This design was run with modified .lib files in place of the original ASAP7 PDK's. Gate delays, capacitances and power were changed (see the excerpt below), so these are not the results of the original ASAP7. The PDK's .lef, .gds and wire RC files are unchanged.

<file path="config.mk">
export PLATFORM = asap7
export DESIGN_NAME = lfsr_waveform_source
export DESIGN_NICKNAME = d
export VERILOG_FILES = /design/src/rtl/lfsr_waveform_source.sv
export SDC_FILE = /design/constraint.sdc
export NUM_CORES = 1
export LEC_CHECK = 0
export ABC_CLOCK_PERIOD_IN_PS = 380
export BUFFER_PORTS_ARGS = -buffer_cell BUFx4_ASAP7_75t_R
export CORE_UTILIZATION = 45
export CORNER = TC
export DETAILED_ROUTE_END_ITERATION = 10
export PLACE_DENSITY = 0.66
export SLEW_MARGIN = 20
export SYNTH_ARGS = -nofsm -noshare
export SYNTH_HDL_FRONTEND = slang
export SYNTH_SLANG_ARGS = --single-unit
export TC_NLDM_LIB_FILES = /design/modified/asap7sc7p5t_AO_RVT_TT_nldm_211120.lib /design/modified/asap7sc7p5t_INVBUF_RVT_TT_nldm_220122.lib /design/modified/asap7sc7p5t_OA_RVT_TT_nldm_211120.lib /design/modified/asap7sc7p5t_SIMPLE_RVT_TT_nldm_211120.lib /design/modified/asap7sc7p5t_SEQ_RVT_TT_nldm_220123.lib
</file>
<file path="constraint.sdc">
# times in ps, capacitances in fF
create_clock -name clk_in -period 380 [get_ports clk_in]
set_input_delay 38 -clock clk_in [delete_from_list [all_inputs] [get_ports clk_in]]
set_output_delay 38 -clock clk_in [all_outputs]
set_load 2 [all_outputs]
</file>
<file path="src/rtl/lfsr_waveform_source.sv">
// Tick-driven DAC sample source: LFSR noise, sawtooth, triangle or square, with a valid/ready output.
// Define LFSR_WAVEFORM_DITHER_EN to add LFSR dither (DITHER_BITS parameter) to modes 1-3.
module lfsr_waveform_source #(
  parameter int unsigned           LFSR_WIDTH = 32,
  parameter logic [LFSR_WIDTH-1:0] TAP_MASK   = 32'h48000000,
  parameter int unsigned           OUT_WIDTH  = 12,
  parameter int unsigned           DIV_WIDTH  = 30
`ifdef LFSR_WAVEFORM_DITHER_EN
  , parameter int unsigned         DITHER_BITS = 2
`endif
) (
  input  logic                  clk_in,
  input  logic                  reset,
  input  logic                  enable,
  input  logic [DIV_WIDTH-1:0]  period,
  input  logic [1:0]            mode,
  input  logic [OUT_WIDTH-1:0]  step,
  input  logic                  seed_load,
  input  logic [LFSR_WIDTH-1:0] seed,
  input  logic                  clr_overrun,
  output logic [OUT_WIDTH-1:0]  sample_out,
  output logic                  sample_valid,
  input  logic                  sample_ready,
  output logic                  overrun,
  output logic                  tick
);

  typedef enum logic {DIR_UP, DIR_DOWN} dir_t;

  localparam logic [OUT_WIDTH-1:0] ONES = '1;

  logic [DIV_WIDTH-1:0]  div_cnt;
  logic [DIV_WIDTH-1:0]  period_m1;
  logic                  tick_int;
  logic [LFSR_WIDTH-1:0] lfsr;
  logic [LFSR_WIDTH-1:0] lfsr_next;
  logic [OUT_WIDTH-1:0]  phase;
  logic [OUT_WIDTH-1:0]  phase_next;
  logic [OUT_WIDTH:0]    up_sum;
  dir_t                  dir;
  dir_t                  dir_next;
  logic [OUT_WIDTH-1:0]  wave;
  logic [OUT_WIDTH-1:0]  sample_next;

  // A period of 0 behaves as 1, so the wrap threshold is clamped at 0.
  assign period_m1 = (period == '0) ? '0 : period - DIV_WIDTH'(1);
  assign tick_int  = enable & ~reset & (div_cnt >= period_m1);
  assign tick      = tick_int;

  always_ff @(posedge clk_in) begin
    if (reset) begin
      div_cnt <= '0;
    end else if (!enable) begin
      div_cnt <= '0;
    end else if (div_cnt >= period_m1) begin
      div_cnt <= '0;
    end else begin
      div_cnt <= div_cnt + DIV_WIDTH'(1);
    end
  end

  // Seed load outranks the lock-up guard, which outranks the shift.
  always_comb begin
    lfsr_next = lfsr;
    if (seed_load) begin
      lfsr_next = (seed == '0) ? LFSR_WIDTH'(1) : seed;
    end else if (lfsr == '0) begin
      lfsr_next = LFSR_WIDTH'(1);
    end else if (tick_int) begin
      lfsr_next = {lfsr[LFSR_WIDTH-2:0], ^(lfsr & TAP_MASK)};
    end
  end

  always_comb begin
    up_sum     = {1'b0, phase} + {1'b0, step};
    phase_next = phase;
    dir_next   = dir;
    if (tick_int) begin
      case (mode)
        2'd1, 2'd3: phase_next = up_sum[OUT_WIDTH-1:0];
        2'd2: begin
          if (dir == DIR_UP) begin
            if (up_sum[OUT_WIDTH]) begin
              phase_next = ONES;
              dir_next   = DIR_DOWN;
            end else begin
              phase_next = up_sum[OUT_WIDTH-1:0];
            end
          end else begin
            if (phase < step) begin
              phase_next = '0;
              dir_next   = DIR_UP;
            end else begin
              phase_next = phase - step;
            end
          end
        end
        default: phase_next = phase;
      endcase
    end
  end

  always_comb begin
    case (mode)
      2'd0:    wave = lfsr_next[OUT_WIDTH-1:0];
      2'd3:    wave = phase_next[OUT_WIDTH-1] ? ONES : '0;
      default: wave = phase_next;
    endcase
  end

`ifdef LFSR_WAVEFORM_DITHER_EN
  logic [OUT_WIDTH:0] dither_sum;

  always_comb begin
    dither_sum  = {1'b0, wave} + (OUT_WIDTH+1)'(lfsr_next[DITHER_BITS-1:0]);
    sample_next = wave;
    if (mode != 2'd0) begin
      sample_next = dither_sum[OUT_WIDTH] ? ONES : dither_sum[OUT_WIDTH-1:0];
    end
  end
`else
  assign sample_next = wave;
`endif

  always_ff @(posedge clk_in) begin
    if (reset) begin
      lfsr         <= LFSR_WIDTH'(1);
      phase        <= '0;
      dir          <= DIR_UP;
      sample_out   <= '0;
      sample_valid <= 1'b0;
      overrun      <= 1'b0;
    end else begin
      lfsr  <= lfsr_next;
      phase <= phase_next;
      dir   <= dir_next;
      // A tick refills the slot even when the old sample leaves this cycle.
      if (tick_int) begin
        sample_out   <= sample_next;
        sample_valid <= 1'b1;
      end else if (sample_valid && sample_ready) begin
        sample_valid <= 1'b0;
      end
      if (tick_int && sample_valid && !sample_ready) begin
        overrun <= 1'b1;
      end else if (clr_overrun) begin
        overrun <= 1'b0;
      end
    end
  end

endmodule

</file>
<file path="asap7_excerpts/config.mk">
# From asap7/config.mk (excerpt)
# The design's config.mk overrides what is set with ?=.
export DONT_USE_CELLS          = *x1p*_ASAP7* *xp*_ASAP7*
export DONT_USE_CELLS          += SDF* ICG*
export IO_PLACER_H             ?= M4
export IO_PLACER_V             ?= M5
export MIN_ROUTING_LAYER       ?= M2
export MIN_CLK_ROUTING_LAYER   ?= M4
export MAX_ROUTING_LAYER       ?= M7
</file>
<file path="asap7_excerpts/tech.lef">
# From asap7/lef/asap7_tech_1x_201209.lef (excerpt)
LAYER M1
  TYPE ROUTING ;
  DIRECTION VERTICAL ;
  PITCH 0.036 ;
  WIDTH 0.018 ;
END M1
LAYER M2
  TYPE ROUTING ;
  DIRECTION HORIZONTAL ;
  WIDTH 0.018 ;
  PITCH 0.045 0.036 ;
END M2
LAYER M3
  TYPE ROUTING ;
  DIRECTION VERTICAL ;
  PITCH 0.036 ;
  WIDTH 0.018 ;
END M3
LAYER M4
  TYPE ROUTING ;
  DIRECTION HORIZONTAL ;
  PITCH 0.048 ;
  WIDTH 0.024 ;
END M4
LAYER M5
  TYPE ROUTING ;
  DIRECTION VERTICAL ;
  PITCH 0.048 ;
  WIDTH 0.024 ;
END M5
LAYER M6
  TYPE ROUTING ;
  DIRECTION HORIZONTAL ;
  PITCH 0.064 ;
  WIDTH 0.032 ;
END M6
LAYER M7
  TYPE ROUTING ;
  DIRECTION VERTICAL ;
  PITCH 0.064 ;
  WIDTH 0.032 ;
  TYPE ROUTING ;
  DIRECTION VERTICAL ;
END M7
# From asap7/lef/asap7sc7p5t_28_R_1x_220121a.lef (excerpt)
SITE asap7sc7p5t
  CLASS CORE ;
  SIZE 0.054 BY 0.270 ;
END asap7sc7p5t
</file>
<file path="asap7_excerpts/setRC.tcl">
# From asap7/setRC.tcl (excerpt)
# Resistance in kohm and capacitance in fF, per um of wire. Final timing uses extracted values instead.
set_layer_rc -layer M2 -resistance 4.62311E-02 -capacitance 1.84542E-01
set_layer_rc -layer M3 -resistance 3.63251E-02 -capacitance 1.53955E-01
set_layer_rc -layer M4 -resistance 2.03083E-02 -capacitance 1.89434E-01
set_layer_rc -layer M5 -resistance 1.93005E-02 -capacitance 1.71593E-01
set_layer_rc -layer M6 -resistance 1.18619E-02 -capacitance 1.76146E-01
set_layer_rc -layer M7 -resistance 1.25311E-02 -capacitance 1.47030E-01
set_wire_rc -signal -resistance 3.23151E-02 -capacitance 1.73323E-01
set_wire_rc -clock -resistance 5.13971E-02 -capacitance 1.44549E-01
</file>
<file path="asap7_excerpts/modified/cells.lib">
/* modified .lib (not the original values) */
/* An excerpt, not the whole library; the values are the modified ones that the flow read. It holds,
   for a selection of cell families, the type with the most total area after synthesis (run 1). It
   also covers part of the worst setup path after synthesis (run 1). Delay tables are given for some
   arcs of that path, cut to the rows and columns near its slews and loads. Where several tables fit
   an arc's edges, the slowest sets its delay; tables that set no delay on this path are left out.
   Further tables are examples, with their first few index points only. All files have the units and
   conditions of the first. Other cells, attributes and tables are omitted. */
/* /design/modified/asap7sc7p5t_AO_RVT_TT_nldm_211120.lib (modified) */
library (asap7sc7p5t_AO_RVT_TT_nldm_211120) {
  delay_model : table_lookup;
  capacitive_load_unit (1,ff);
  leakage_power_unit : "1pW";
  time_unit : "1ps";
  voltage_unit : "1V";
  input_threshold_pct_fall : 50;
  input_threshold_pct_rise : 50;
  nom_voltage : 0.7;
  output_threshold_pct_fall : 50;
  output_threshold_pct_rise : 50;
  slew_lower_threshold_pct_fall : 10;
  slew_lower_threshold_pct_rise : 10;
  slew_upper_threshold_pct_fall : 90;
  slew_upper_threshold_pct_rise : 90;
  lu_table_template (delay_template_7x7_x1) {
    variable_1 : input_net_transition;
    variable_2 : total_output_net_capacitance;
  }
  cell (AO21x1_ASAP7_75t_R) {
    area : 0.08748;
    leakage_power () {
      value : 107.986;
    }
    pin (Y) {
      direction : output;
      function : "(A1 * A2) + (B)";
      timing () {
        related_pin : "A1";
        timing_sense : positive_unate;
        timing_type : combinational;
        cell_fall (delay_template_7x7_x1) {
          index_1 ("5, 10, 20, 40");
          index_2 ("0.72, 1.44, 2.88, 5.76");
          values ( \
            "12.2159, 14.0994, 17.3599, 23.3557", \
            "13.1245, 15.0103, 18.277, 24.2742", \
            "15.1449, 17.0235, 20.292, 26.2998", \
            "18.5502, 20.4927, 23.8056, 29.8354" \
          );
        }
      }
    }
    pin (A1) {
      direction : input;
      capacitance : 0.411459;
    }
    pin (A2) {
      direction : input;
      capacitance : 0.421815;
    }
    pin (B) {
      direction : input;
      capacitance : 0.422345;
    }
  }
}
/* /design/modified/asap7sc7p5t_INVBUF_RVT_TT_nldm_220122.lib (modified) */
library (asap7sc7p5t_INVBUF_RVT_TT_nldm_211120) {
  lu_table_template (delay_template_7x7_x1) {
    variable_1 : input_net_transition;
    variable_2 : total_output_net_capacitance;
  }
  cell (BUFx2_ASAP7_75t_R) {
    area : 0.0729;
    leakage_power () {
      value : 125.512;
    }
    pin (Y) {
      direction : output;
      function : "A";
      timing () {
        related_pin : "A";
        timing_sense : positive_unate;
        timing_type : combinational;
        cell_fall (delay_template_7x7_x1) {
          index_1 ("10, 20");
          index_2 ("2.88, 5.76");
          values ( \
            "21.3667, 26.2091", \
            "24.6736, 29.4543" \
          );
        }
      }
    }
    pin (A) {
      direction : input;
      capacitance : 0.55565;
    }
  }
  cell (INVx1_ASAP7_75t_R) {
    area : 0.04374;
    leakage_power () {
      value : 35.8112;
    }
    pin (Y) {
      direction : output;
      function : "!A";
      timing () {
        related_pin : "A";
        timing_sense : negative_unate;
        timing_type : combinational;
        cell_fall (delay_template_7x7_x1) {
          index_1 ("10, 20, 40");
          index_2 ("0.72, 1.44, 2.88");
          values ( \
            "4.16503, 5.48618, 8.01187", \
            "5.45729, 7.22212, 9.93692", \
            "7.16526, 9.6242, 13.2749" \
          );
        }
      }
    }
    pin (A) {
      direction : input;
      capacitance : 0.68812;
    }
  }
}
/* /design/modified/asap7sc7p5t_OA_RVT_TT_nldm_211120.lib (modified) */
library (asap7sc7p5t_OA_RVT_TT_nldm_211120) {
  lu_table_template (delay_template_7x7_x1) {
    variable_1 : input_net_transition;
    variable_2 : total_output_net_capacitance;
  }
  cell (OA211x2_ASAP7_75t_R) {
    area : 0.11664;
    pin (Y) {
      direction : output;
      function : "(A1 * B * C) + (A2 * B * C)";
      timing () {
        related_pin : "A2";
        timing_sense : positive_unate;
        timing_type : combinational;
        cell_rise (delay_template_7x7_x1) {
          index_1 ("5, 10");
          index_2 ("1.44, 2.88");
          values ( \
            "23.0582, 26.7739", \
            "24.2492, 27.9733" \
          );
        }
      }
    }
    pin (A1) {
      direction : input;
      capacitance : 0.380712;
    }
    pin (A2) {
      direction : input;
      capacitance : 0.403188;
    }
    pin (B) {
      direction : input;
      capacitance : 0.307173;
    }
    pin (C) {
      direction : input;
      capacitance : 0.315474;
    }
  }
  cell (OA222x2_ASAP7_75t_R) {
    area : 0.17496;
    leakage_power () {
      value : 145.958;
    }
    pin (Y) {
      direction : output;
      function : "(A1 * B1 * C1) + (A1 * B1 * C2) + (A1 * B2 * C1) + (A1 * B2 * C2) + (A2 * B1 * C1) + (A2 * B1 * C2) + (A2 * B2 * C1) + (A2 * B2 * C2)";
    }
    pin (A1) {
      direction : input;
      capacitance : 0.459475;
    }
    pin (A2) {
      direction : input;
      capacitance : 0.425435;
    }
    pin (B1) {
      direction : input;
      capacitance : 0.424786;
    }
    pin (B2) {
      direction : input;
      capacitance : 0.389151;
    }
    pin (C1) {
      direction : input;
      capacitance : 0.427816;
    }
    pin (C2) {
      direction : input;
      capacitance : 0.401846;
    }
  }
}
/* /design/modified/asap7sc7p5t_SIMPLE_RVT_TT_nldm_211120.lib (modified) */
library (asap7sc7p5t_SIMPLE_RVT_TT_nldm_211120) {
  lu_table_template (delay_template_7x7_x1) {
    variable_1 : input_net_transition;
    variable_2 : total_output_net_capacitance;
  }
  power_lut_template (power_template_7x7_x1) {
    variable_1 : input_transition_time;
    variable_2 : total_output_net_capacitance;
  }
  cell (AND2x2_ASAP7_75t_R) {
    area : 0.08748;
    leakage_power () {
      value : 86.8759;
    }
    pin (Y) {
      direction : output;
      function : "(A * B)";
      timing () {
        related_pin : "B";
        timing_sense : positive_unate;
        timing_type : combinational;
        cell_fall (delay_template_7x7_x1) {
          index_1 ("10, 20, 40");
          index_2 ("1.44, 2.88");
          values ( \
            "17.1793, 19.7619", \
            "20.2292, 22.795", \
            "25.5911, 28.246" \
          );
        }
      }
    }
    pin (A) {
      direction : input;
      capacitance : 0.449493;
    }
    pin (B) {
      direction : input;
      capacitance : 0.489479;
    }
  }
  cell (FAx1_ASAP7_75t_R) {
    area : 0.20412;
    pin (CON) {
      direction : output;
      function : "(!A * !B) + (!A * !CI) + (!B * !CI)";
      timing () {
        related_pin : "CI";
        timing_sense : negative_unate;
        timing_type : combinational;
        when : "(!A * B)";
        cell_rise (delay_template_7x7_x1) {
          index_1 ("5, 10, 20");
          index_2 ("0.72, 1.44");
          values ( \
            "17.0469, 22.4101", \
            "18.4665, 23.8074", \
            "21.2431, 26.6642" \
          );
        }
      }
    }
    pin (SN) {
      direction : output;
      function : "(A * B * !CI) + (A * !B * CI) + (!A * B * CI) + (!A * !B * !CI)";
    }
    pin (A) {
      direction : input;
      capacitance : 1.91831;
    }
    pin (B) {
      direction : input;
      capacitance : 2.09655;
    }
    pin (CI) {
      direction : input;
      capacitance : 1.56918;
    }
  }
  cell (MAJx2_ASAP7_75t_R) {
    area : 0.13122;
    leakage_power () {
      value : 141.582;
    }
    pin (Y) {
      direction : output;
      function : "(A * B) + (A * C) + (B * C)";
    }
    pin (A) {
      direction : input;
      capacitance : 0.627499;
    }
    pin (B) {
      direction : input;
      capacitance : 1.1841;
    }
    pin (C) {
      direction : input;
      capacitance : 1.00696;
    }
  }
  cell (NAND2x1_ASAP7_75t_R) {
    area : 0.08748;
    leakage_power () {
      value : 55.6537;
    }
    pin (Y) {
      direction : output;
      function : "(!A) + (!B)";
      timing () {
        related_pin : "A";
        timing_sense : negative_unate;
        timing_type : combinational;
        cell_rise (delay_template_7x7_x1) {
          index_1 ("5, 10, 20");
          index_2 ("0.72, 1.44");
          values ( \
            "7.57528, 9.73915", \
            "8.82752, 11.0624", \
            "11.498, 13.6908" \
          );
        }
      }
      internal_power () {
        related_pin : "B";
        rise_power (power_template_7x7_x1) {
          index_1 ("5, 10, 20");
          index_2 ("0.72, 1.44, 2.88");
          values ( \
            "0.238491, 0.247978, 0.255662", \
            "0.229108, 0.236541, 0.245139", \
            "0.219827, 0.225482, 0.234049" \
          );
        }
      }
    }
    pin (A) {
      direction : input;
      capacitance : 0.851557;
    }
    pin (B) {
      direction : input;
      capacitance : 0.851685;
    }
  }
  cell (NOR2x1_ASAP7_75t_R) {
    area : 0.08748;
    leakage_power () {
      value : 65.6502;
    }
    pin (Y) {
      direction : output;
      function : "(!A * !B)";
      timing () {
        related_pin : "B";
        timing_sense : negative_unate;
        timing_type : combinational;
        cell_fall (delay_template_7x7_x1) {
          index_1 ("10, 20");
          index_2 ("0.72, 1.44");
          values ( \
            "7.24871, 9.23336", \
            "9.34568, 11.8673" \
          );
        }
      }
      internal_power () {
        related_pin : "B";
        rise_power (power_template_7x7_x1) {
          index_1 ("5, 10");
          index_2 ("0.72, 1.44, 2.88");
          values ( \
            "0.264574, 0.269759, 0.273485", \
            "0.256186, 0.264164, 0.266378" \
          );
        }
      }
    }
    pin (A) {
      direction : input;
      capacitance : 1.07146;
    }
    pin (B) {
      direction : input;
      capacitance : 1.08838;
    }
  }
  cell (OR3x1_ASAP7_75t_R) {
    area : 0.08748;
    leakage_power () {
      value : 80.0171;
    }
    pin (Y) {
      direction : output;
      function : "(A) + (B) + (C)";
      timing () {
        related_pin : "A";
        timing_sense : positive_unate;
        timing_type : combinational;
        cell_rise (delay_template_7x7_x1) {
          index_1 ("5, 10, 20");
          index_2 ("0.72, 1.44, 2.88");
          values ( \
            "7.71673, 9.4917, 12.8648", \
            "8.68863, 10.4602, 13.8387", \
            "10.3561, 12.132, 15.5142" \
          );
        }
      }
    }
    pin (A) {
      direction : input;
      capacitance : 0.496868;
    }
    pin (B) {
      direction : input;
      capacitance : 0.464572;
    }
    pin (C) {
      direction : input;
      capacitance : 0.464812;
    }
  }
  cell (XNOR2x2_ASAP7_75t_R) {
    area : 0.16038;
    leakage_power () {
      value : 175.037;
    }
    pin (Y) {
      direction : output;
      function : "(A * B) + (!A * !B)";
      timing () {
        related_pin : "A";
        timing_sense : positive_unate;
        timing_type : combinational;
        when : "B";
        cell_rise (delay_template_7x7_x1) {
          index_1 ("5, 10, 20");
          index_2 ("1.44, 2.88");
          values ( \
            "21.2269, 24.8092", \
            "22.3461, 25.928", \
            "24.5253, 28.0953" \
          );
        }
      }
    }
    pin (A) {
      direction : input;
      capacitance : 0.768397;
    }
    pin (B) {
      direction : input;
      capacitance : 0.742875;
    }
  }
}
/* /design/modified/asap7sc7p5t_SEQ_RVT_TT_nldm_220123.lib (modified) */
library (asap7sc7p5t_SEQ_RVT_TT_nldm_220123) {
  lu_table_template (delay_template_7x7) {
    variable_1 : input_net_transition;
    variable_2 : total_output_net_capacitance;
  }
  power_lut_template (passive_power_template_7x1) {
    variable_1 : input_transition_time;
  }
  cell (DFFHQNx1_ASAP7_75t_R) {
    area : 0.2916;
    leakage_power () {
      value : 202.169;
    }
    pin (QN) {
      direction : output;
      function : "IQN";
      timing () {
        related_pin : "CLK";
        timing_sense : non_unate;
        timing_type : rising_edge;
        cell_rise (delay_template_7x7) {
          index_1 ("5, 10");
          index_2 ("1.44, 2.88, 5.76");
          values ( \
            "33.1254, 38.2047, 46.7216", \
            "34.2334, 39.3138, 47.8295" \
          );
        }
      }
    }
    pin (CLK) {
      direction : input;
      capacitance : 0.394031;
      internal_power () {
        when : "(!D * !QN)";
        fall_power (passive_power_template_7x1) {
          index_1 ("5, 10, 20");
          values ( \
            "0.671389, 0.667374, 0.660472" \
          );
        }
      }
    }
    pin (D) {
      direction : input;
      capacitance : 0.463822;
    }
    ff (IQN,IQNN) {
      clocked_on : "CLK";
      next_state : "!D";
    }
  }
}
</file>
(results with the modified .lib)
Cells and area after synthesis (run 1), for the excerpt's cell types --
Cells by type:
- DFFHQNx1 | number 89, total area 25.952 µm²
- NOR2x1 | number 60, total area 5.249 µm²
- NAND2x1 | number 57, total area 4.986 µm²
- AND2x2 | number 55, total area 4.811 µm²
- XNOR2x2 | number 29, total area 4.651 µm²
- INVx1 | number 103, total area 4.505 µm²
- AO21x1 | number 50, total area 4.374 µm²
- OA222x2 | number 25, total area 4.374 µm²
- OR3x1 | number 49, total area 4.287 µm²
- BUFx2 | number 40, total area 2.916 µm²
- MAJx2 | number 18, total area 2.362 µm²
- OA211x2 | number 20, total area 2.333 µm²
- FAx1 | number 5, total area 1.021 µm²
- other types (33) | number 369, total area 46.146 µm²
- total | number 969, total area 117.967 µm²

Cell delays on the worst setup path before layout (run 1) --
Ideal clock, no wire load.
Launch: kind reg2reg, clock arrival at the launching flip-flop 0.0 ps
Arcs:
- DFFHQNx1 | pins CLK->QN, edge in and out rise->rise, input transition 0.0 ps, fanout 3, output load 1.90 fF, arc delay 33.6 ps, output arrival 33.6 ps
- INVx1 | pins A->Y, edge in and out rise->fall, input transition 18.4 ps, fanout 3, output load 1.22 fF, arc delay 6.4 ps, output arrival 40.1 ps
- AND2x2 | pins A->Y, edge in and out fall->fall, input transition 6.9 ps, fanout 1, output load 1.57 fF, arc delay 17.4 ps, output arrival 57.5 ps
- FAx1 | pins CI->CON, edge in and out fall->rise, input transition 8.7 ps, fanout 1, output load 0.69 fF, arc delay 17.8 ps, output arrival 75.3 ps
- INVx1 | pins A->Y, edge in and out rise->fall, input transition 31.1 ps, fanout 1, output load 1.57 fF, arc delay 8.8 ps, output arrival 84.2 ps
- FAx1 | pins CI->CON, edge in and out fall->rise, input transition 9.7 ps, fanout 1, output load 0.69 fF, arc delay 18.1 ps, output arrival 102.3 ps
- INVx1 | pins A->Y, edge in and out rise->fall, input transition 31.1 ps, fanout 2, output load 2.58 fF, arc delay 11.1 ps, output arrival 113.4 ps
- MAJx2 | pins C->Y, edge in and out fall->fall, input transition 12.9 ps, fanout 2, output load 1.41 fF, arc delay 27.1 ps, output arrival 140.5 ps
- AO21x1 | pins A1->Y, edge in and out fall->fall, input transition 11.2 ps, fanout 2, output load 0.80 fF, arc delay 13.6 ps, output arrival 154.1 ps
- AO21x1 | pins A1->Y, edge in and out fall->fall, input transition 6.4 ps, fanout 4, output load 2.09 fF, arc delay 15.8 ps, output arrival 170.0 ps
- OA211x2 | pins C->Y, edge in and out fall->fall, input transition 11.6 ps, fanout 1, output load 0.56 fF, arc delay 33.0 ps, output arrival 203.0 ps
- BUFx2 | pins A->Y, edge in and out fall->fall, input transition 11.3 ps, fanout 5, output load 3.19 fF, arc delay 22.3 ps, output arrival 225.3 ps
- OA31x2 | pins A2->Y, edge in and out fall->fall, input transition 14.1 ps, fanout 4, output load 2.17 fF, arc delay 25.1 ps, output arrival 250.4 ps
- AND2x2 | pins B->Y, edge in and out fall->fall, input transition 14.3 ps, fanout 5, output load 2.45 fF, arc delay 20.3 ps, output arrival 270.7 ps
- AOI22x1 | pins A2->Y, edge in and out fall->rise, input transition 11.0 ps, fanout 1, output load 0.40 fF, arc delay 7.4 ps, output arrival 278.1 ps
- OA211x2 | pins A2->Y, edge in and out rise->rise, input transition 9.5 ps, fanout 2, output load 1.94 fF, arc delay 25.4 ps, output arrival 303.5 ps
- NOR2x1 | pins B->Y, edge in and out rise->fall, input transition 14.9 ps, fanout 2, output load 0.81 fF, arc delay 8.6 ps, output arrival 312.1 ps
- OA211x2 | pins A1->Y, edge in and out fall->fall, input transition 9.3 ps, fanout 1, output load 0.36 fF, arc delay 26.8 ps, output arrival 338.9 ps
- AO221x1 | pins C->Y, edge in and out fall->fall, input transition 10.7 ps, fanout 1, output load 0.65 fF, arc delay 18.9 ps, output arrival 357.7 ps
- BUFx3 | pins A->Y, edge in and out fall->fall, input transition 7.3 ps, fanout 1, output load 0.46 fF, arc delay 14.6 ps, output arrival 372.3 ps
End of the path: arrival 372.3 ps, data required time 376.9 ps, slack 4.5 ps

(results with the modified .lib)
==> impl_metrics.yaml, run 1 <==
sta:
  fin_crit_ps: 378
  tightest_slew_ps: 99.0
  skew_ps: 5.39
  finalMaxSlewViolations: 0
  min_period_over_period_pct: 99.4
  finalSetupViolCount: 0
  finalHoldViolCount: 0
  hold_ws_ps: 5.12
  rsz0062_at_grt: "yes"
  clock.fmax_mhz: 2650
  slew_headroom_pct: 69.1
  final.setup.tns_ps: 0
route:
  post_drt_wl_per_cell_um: 2.14
  drtAntennaViolNets: 0
  routedLengthm2_um: 1050
  wl_m3_um: 1280
  routed_wirelength_um: 2600
  drc_errors: 0
  vias: 9505
  m4_length_um: 221
  via_per_inst: 7.81
  drt_iter0_markers: 183
  first_pass_iters: 3
pwr:
  power.density_nw_per_um2: 4690
  vdd_drop_max_mv: 2.92
  p_leak_nw: 102
flow_run:
  cap_viol_max_count: 0
floorplan:
  core-area_um2: 257
  start_util_pct: 45.9
  io_pins: 97
  die_area_um2: 331
  rows: 59
  fp.dieH_um: 18.2
  die_w_um: 18.2
final_layout:
  area_growth_pct: 14.6
  antenna_cells: 0
  final_cells: 1217
  fillCellCount: 1423
  drive_gt1_share_pct: 42.5
  fin_nets: 1181
logic_synthesis:
  synth_seq_area_share_pct: 22.0
  yosysWarnings: 1
  synth_most_common_cell: "INVx1"
  synth-simple-area-share_pct: 29.7
  async_flop_share_pct: 0
  syn_area_um2: 118
  syn-num-nets: 1056
  yosys.cell_types.count: 46
  synth_compound_area_share_pct: 31.0
  syn_avg_cell_area_um2: 0.122
  syn_inst: 969
  synthTopCellsByCount: "103 x INVx1, 89 x DFFHQNx1, 60 x NOR2x1, 57 x NAND2x1, 55 x AND2x2"
  synth_xor_xnor_area_share_pct: 6.32
  synth_comb_area_leader: "compound AO/OA/AOI/OAI gates"
  ys_ff_latch: 89
  synthTopCellsByArea: "DFFHQNx1 22%, NOR2x1 4.4%, NAND2x1 4.2%"
  netlist.area_leader.share_pct: 22.0
  synth_top_cell_by_area: "DFFHQNx1"
  synthFlopType: "DFFHQNx1"
  synth_adder_area_share_pct: 2.87
clock_network:
  clockBufferDepth: 2
  cts-root-buf: "BUFx4"
  cts_tree: "done"
  cts.clk_slew.worst_paths_ps: 25
  h-tree-depth: 3
  numCtsBuffers: 9
  cts_hold_buffers: 0
  clk_latency_ps: 62
  clock-sinks: 89
critical_path:
  start_kind: "flip-flop"
  end_kind: "flip-flop"
  crit_arrival_ps: 436
  worstSetupPathType: "reg2reg"
  worst-path-max-fanout: 3
  worstPathRequired_ps: 438
global_route:
  track_usage_pct: 9.42
  grt_overflow: 0
  grt_pass1_wl_um: 4090
  grt_pass1_vias: 8535
  grt_max_degree: 35
hold_path:
  hold_class: "in2reg"
placement:
  dp_cells: 1191
  place.gp.congestion: 0.584
  hpwl_um: 2050
  numPortBuffers: 96
status:
  outcome: "complete, no violations"
final cells by class:
| class | count | area, um^2 | share of cell area (%) |
|---|---|---|---|
| flip-flops and latches | 89 | 26.0 | 19.2 |
| clock inverters | 5 | 0.510 | 0.377 |
| repair buffers | 170 | 16.7 | 12.3 |
| multi-input cells | 720 | 82.5 | 61.0 |
| well taps | 118 | 3.44 | 2.55 |
| clock buffers | 11 | 1.56 | 1.15 |
| inverters | 104 | 4.59 | 3.40 |
state kept, by name, summed over array words and instances, names as in the netlist:
signal and count:
overrun 1, sample_valid 1, dir 1, phase 12
lfsr 32, sample_out 12, div_cnt 30
where the power goes:
part | leakage [nW] | total, mW | switching [mW] | internal (mW)
Sequential | 17.3 | 0.334 | 0.00464 | 0.329
Clock | 2.38 | 0.175 | 0.101 | 0.0739
Combinational | 82.4 | 0.125 | 0.0592 | 0.0654
Total | 102 | 0.634 | 0.165 | 0.468
cells by family (layout without fill, tap and decap cells):
group                      Yosys count  after routing
and+or+nand+nor                    383            383
adders and majority gates           23             23
buffers and inverters              160            290
AOI/OAI and AO/OA                  268            268
xor gates and xnor gates            46             46
DFF                                 89             89
per-stage QoR:
step	power [mW]	util [%]	worst slack [ps]	instance area, um^2
floorplan	0.431	-	4.52	118
global placement	0.471	51.4	-28.1	132
detailed placement	0.471	51.4	-29.7	132
CTS	0.636	52.3	1.06	134
global route	0.650	52.6	-10.5	135
finish	0.634	52.6	2.10	135
final timing paths:
check | start | to | slack (ps) | cells past startpoint
max | phase[0]$_SDFF_PP0_ | sample_out[10]$_SDFFE_PP0P_ | 2 | 18
min | sample_ready | sample_valid$_SDFFE_PP0P_ | 5 | 3
max reg2reg | phase[0]$_SDFF_PP0_ | sample_out[10]$_SDFFE_PP0P_ | 2 | 18
min reg2reg | sample_valid$_SDFFE_PP0P_ | overrun$_SDFFE_PP0P_ | 42 | 2
critical path: stages (launching register included):
cell and delay, ps:
DFFHQNx1 39, INVx1 11, AND2x4 17, FAx1 14, INVx1 9, FAx1 15, INVx1 12, FAx1 23
MAJx2 32, MAJx2 27, MAJx2 27, OAI21x1 14, MAJx2 25, AOI211x1 11, OAI21x1 11, OA211x2 29
NOR2x1 10, OA211x2 28, AO221x1 19
what timing repair did:
action                                  in CTS  in global routing
setup buffers                                4                  7
endpoints found under the setup margin       1                 14
resized for setup                            2                  3
pin swaps                                    6                  9
metal layers:
layer | vias to the layer above | GRT usage, % | share of wire [%]
M7 | - | 0 | 0
M6 | 0 | 0 | 0
M5 | 0 | 1.76 | 2.0
M4 | 51 | 2.16 | 8.5
M3 | 468 | 19.4 | 49
M2 | 5218 | 22.3 | 40
M1 | 3768 | - | -
placed cells by master (no fill, tap or decap), types with 5 or more instances in the layout:
cell type / synthesis / layout
AOI221x1: 8 / 8
OR3x1: 49 / 49
BUFx3: 10 / 68
NAND2x1: 57 / 57
OA21x2: 34 / 34
AND5x1: 5 / 5
OR2x2: 46 / 46
AO31x2: 7 / 7
AO22x1: 14 / 14
AO21x1: 50 / 50
OAI22x1: 6 / 6
AOI21x1: 9 / 9
AO32x1: 17 / 17
INVx1: 103 / 103
OA222x2: 25 / 25
AO211x2: 8 / 8
OR5x1: 12 / 12
AND2x2: 55 / 54
OAI21x1: 12 / 12
OR4x1: 29 / 29
AND4x1: 13 / 13
MAJx2: 18 / 18
AOI211x1: 7 / 7
NOR2x1: 60 / 60
OA211x2: 20 / 20
OA22x2: 8 / 8
DFFHQNx1: 89 / 89
XOR2x2: 12 / 12
FAx1: 5 / 5
AO221x1: 16 / 16
XNOR2x2: 29 / 29
BUFx4: 0 / 104
OA31x2: 12 / 12
AND3x1: 51 / 51
AOI22x1: 11 / 11
BUFx6f: 3 / 7
Power figures use the tool's default switching activity.
==> run 2, diff against run 1 <==
- SETUP_SLACK_MARGIN: default -> 30.0
(results with the modified .lib)
==> run 2 against run 1 <==
Against the previous run: clock-buffer cell count is 1 lower; sequential power about the same; hold slack improved by 8.2 ps; clock skew is 0.66 ps lower; sequential share of layout area down 0.26 points; combinational power about the same; fmax grew 0.56%; worst setup slack improved by 2.1 ps; non-clock buffer count increased by 12; total power is 1.4% lower; clock power fell by 6%; critical endpoint is now tick; largest power group unchanged.
==> impl_metrics.yaml, run 2 (synthesis results as in run 1) <==
clock_network:
  clockBufferDepth: 2
  cts-root-buf: "BUFx4"
  cts.clk_slew.worst_paths_ps: 28
  clk_latency_ps: 62
  numCtsBuffers: 9
  h-tree-depth: 3
  clock-sinks: 89
  cts_tree: "done"
global_route:
  m4_usage_pct: 2.31
  grt_max_degree: 35
  grt_pass1_wl_um: 4120
  use_m3_pct: 19.5
  m2_usage_pct: 22.4
  track_usage_pct: 9.42
  grt_pass1_vias: 8633
  grt_overflow: 0
  top_usage_layer: "M2"
route:
  post_drt_wl_per_cell_um: 2.12
  via_per_inst: 7.63
  drt_iter0_markers: 167
  drtAntennaViolNets: 0
  first_pass_iters: 4
  drc_errors: 0
  routed_wirelength_um: 2600
  vias: 9391
sta:
  finalHoldViolCount: 0
  finalMaxSlewViolations: 0
  slew_headroom_pct: 66.1
  skew_ps: 4.73
  finalSetupViolCount: 0
  clock.fmax_mhz: 2660
  final.setup.tns_ps: 0
  tightest_slew_ps: 108
  min_period_over_period_pct: 98.9
  fin_crit_ps: 376
  rsz0062_at_grt: "yes"
flow_run:
  cap_viol_max_count: 0
final_layout:
  largest_reg_flops: 32
  antenna_cells: 0
  mostFrequentLayoutCells: "104 x BUFx4, 103 x INVx1, 89 x DFFHQNx1, 73 x BUFx3, 57 x NOR2x1"
  fin_nets: 1194
  drive_gt1_share_pct: 43.7
  top_register: "lfsr"
  stdcell_area_um2: 137
  top_regs: "lfsr: 32 flops, div_cnt: 30 flops"
  area_growth_pct: 16.2
  layout_commonest_cell: "BUFx4"
pwr:
  p_leak_nw: 105
  p_total_uw: 625
  vdd_drop_max_mv: 2.62
  power.density_nw_per_um2: 4560
critical_path:
  start_kind: "flip-flop"
  r2r_end: "sample_out[10]$_SDFFE_PP0P_"
  worst-path-max-fanout: 5
  setup.worst_path.start: "div_cnt[0]$_SDFF_PP0_"
  end_kind: "output port"
  r2r_slack_ps: 8
  worstPathRequired_ps: 342
  r2r_start: "phase[0]$_SDFF_PP0_"
  crit_arrival_ps: 338
  worstSetupPathType: "reg2out"
  rr_worst_depth: 18
  endpoint: "tick"
placement:
  numPortBuffers: 96
  hpwl_um: 2030
  dpl_cell_area_um2: 132
  place.gp.congestion: 0.569
floorplan:
  rows: 59
  core-area_um2: 257
  die_w_um: 18.2
  fp.dieH_um: 18.2
  io_pins: 97
  start_util_pct: 45.9
  die_area_um2: 331
status:
  outcome: "complete, no violations"
hold_path:
  hold_class: "in2reg"
-- run 2: changes by cell type in the layout (fill, tap and decap cells not counted), sizes merged --
| cell | previous run | this run |
|---|---|---|
| BUF | 181 | 192 |
| CKINVDC | 0 | 1 |
| NAND2 | 57 | 58 |
-- run 2: critical path, stage by stage, from the launching register on --
cell      delay, ps
DFFHQNx1         38
BUFx6f           19
OA211x2          27
AO221x1          17
OA211x2          31
OA211x2          29
OAI21x1          11
AO32x1           18
AOI211x1         11
OR4x1            26
AO31x2           16
INVx4             4
BUFx6f           14
BUFx6f           14
-- run 2: area by class of cell --
type | count | area (um^2)
clock buffers | 10 | 1.24
flip-flops and latches | 89 | 26.0
well taps | 118 | 3.44
multi-input cells | 721 | 83.0
fillers | 1376 | 120
repair buffers | 182 | 18.0
clock inverters | 6 | 0.802
inverters | 104 | 4.59
-- run 2: how the worst min path moves through the flow --
stage               cells after the start                 startpoint                        end
finish                                  3                   seed[10]        lfsr[10]$_SDFF_PP0_
global route                            3                   seed[10]        lfsr[10]$_SDFF_PP0_
CTS                                     3               sample_ready  sample_valid$_SDFFE_PP0P_
detailed placement                      2  sample_valid$_SDFFE_PP0P_       overrun$_SDFFE_PP0P_
global placement                        2  sample_valid$_SDFFE_PP0P_       overrun$_SDFFE_PP0P_
floorplan                               2  sample_valid$_SDFFE_PP0P_       overrun$_SDFFE_PP0P_
-- run 2: metal layers --
layer	up-vias	wire (um)
M1	3794	-
M2	5118	1060
M3	431	1290
M4	48	207
M5	0	44
M6	0	0
M7	-	0
-- run 2: per-stage QoR --
step / utilization (%) / cells / hold WS, ps / setup slack [ps]
2_1_floorplan: - / 969 / 41.5 / 8.99
3_3_place_gp: 51.3 / 1187 / 42.5 / -26.0
3_5_place_dp: 51.3 / 1187 / 42.6 / -27.2
4_1_cts: 52.8 / 1219 / 0.537 / -0.546
5_1_grt: 53.3 / 1230 / 8.50 / -9.12
6_report: 53.3 / 1230 / 13.3 / 4.21
-- run 2: power breakdown --
part           internal [mW]  switching [mW]
clock network         0.0614           0.103
logic                 0.0668          0.0600
registers              0.329         0.00445
total                  0.457           0.167
-- run 2: what timing repair did --
| item | 4_1_cts | 5_1_grt |
|---|---|---|
| hold buffers | 0 | 2 |
| setup buffers | 15 | 8 |
| resized for setup | 8 | 5 |
| setup endpoints to repair | 9 | 46 |
| hold endpoints to repair | 0 | 2 |
| pin swaps | 14 | 10 |
| cloned | 1 | 1 |
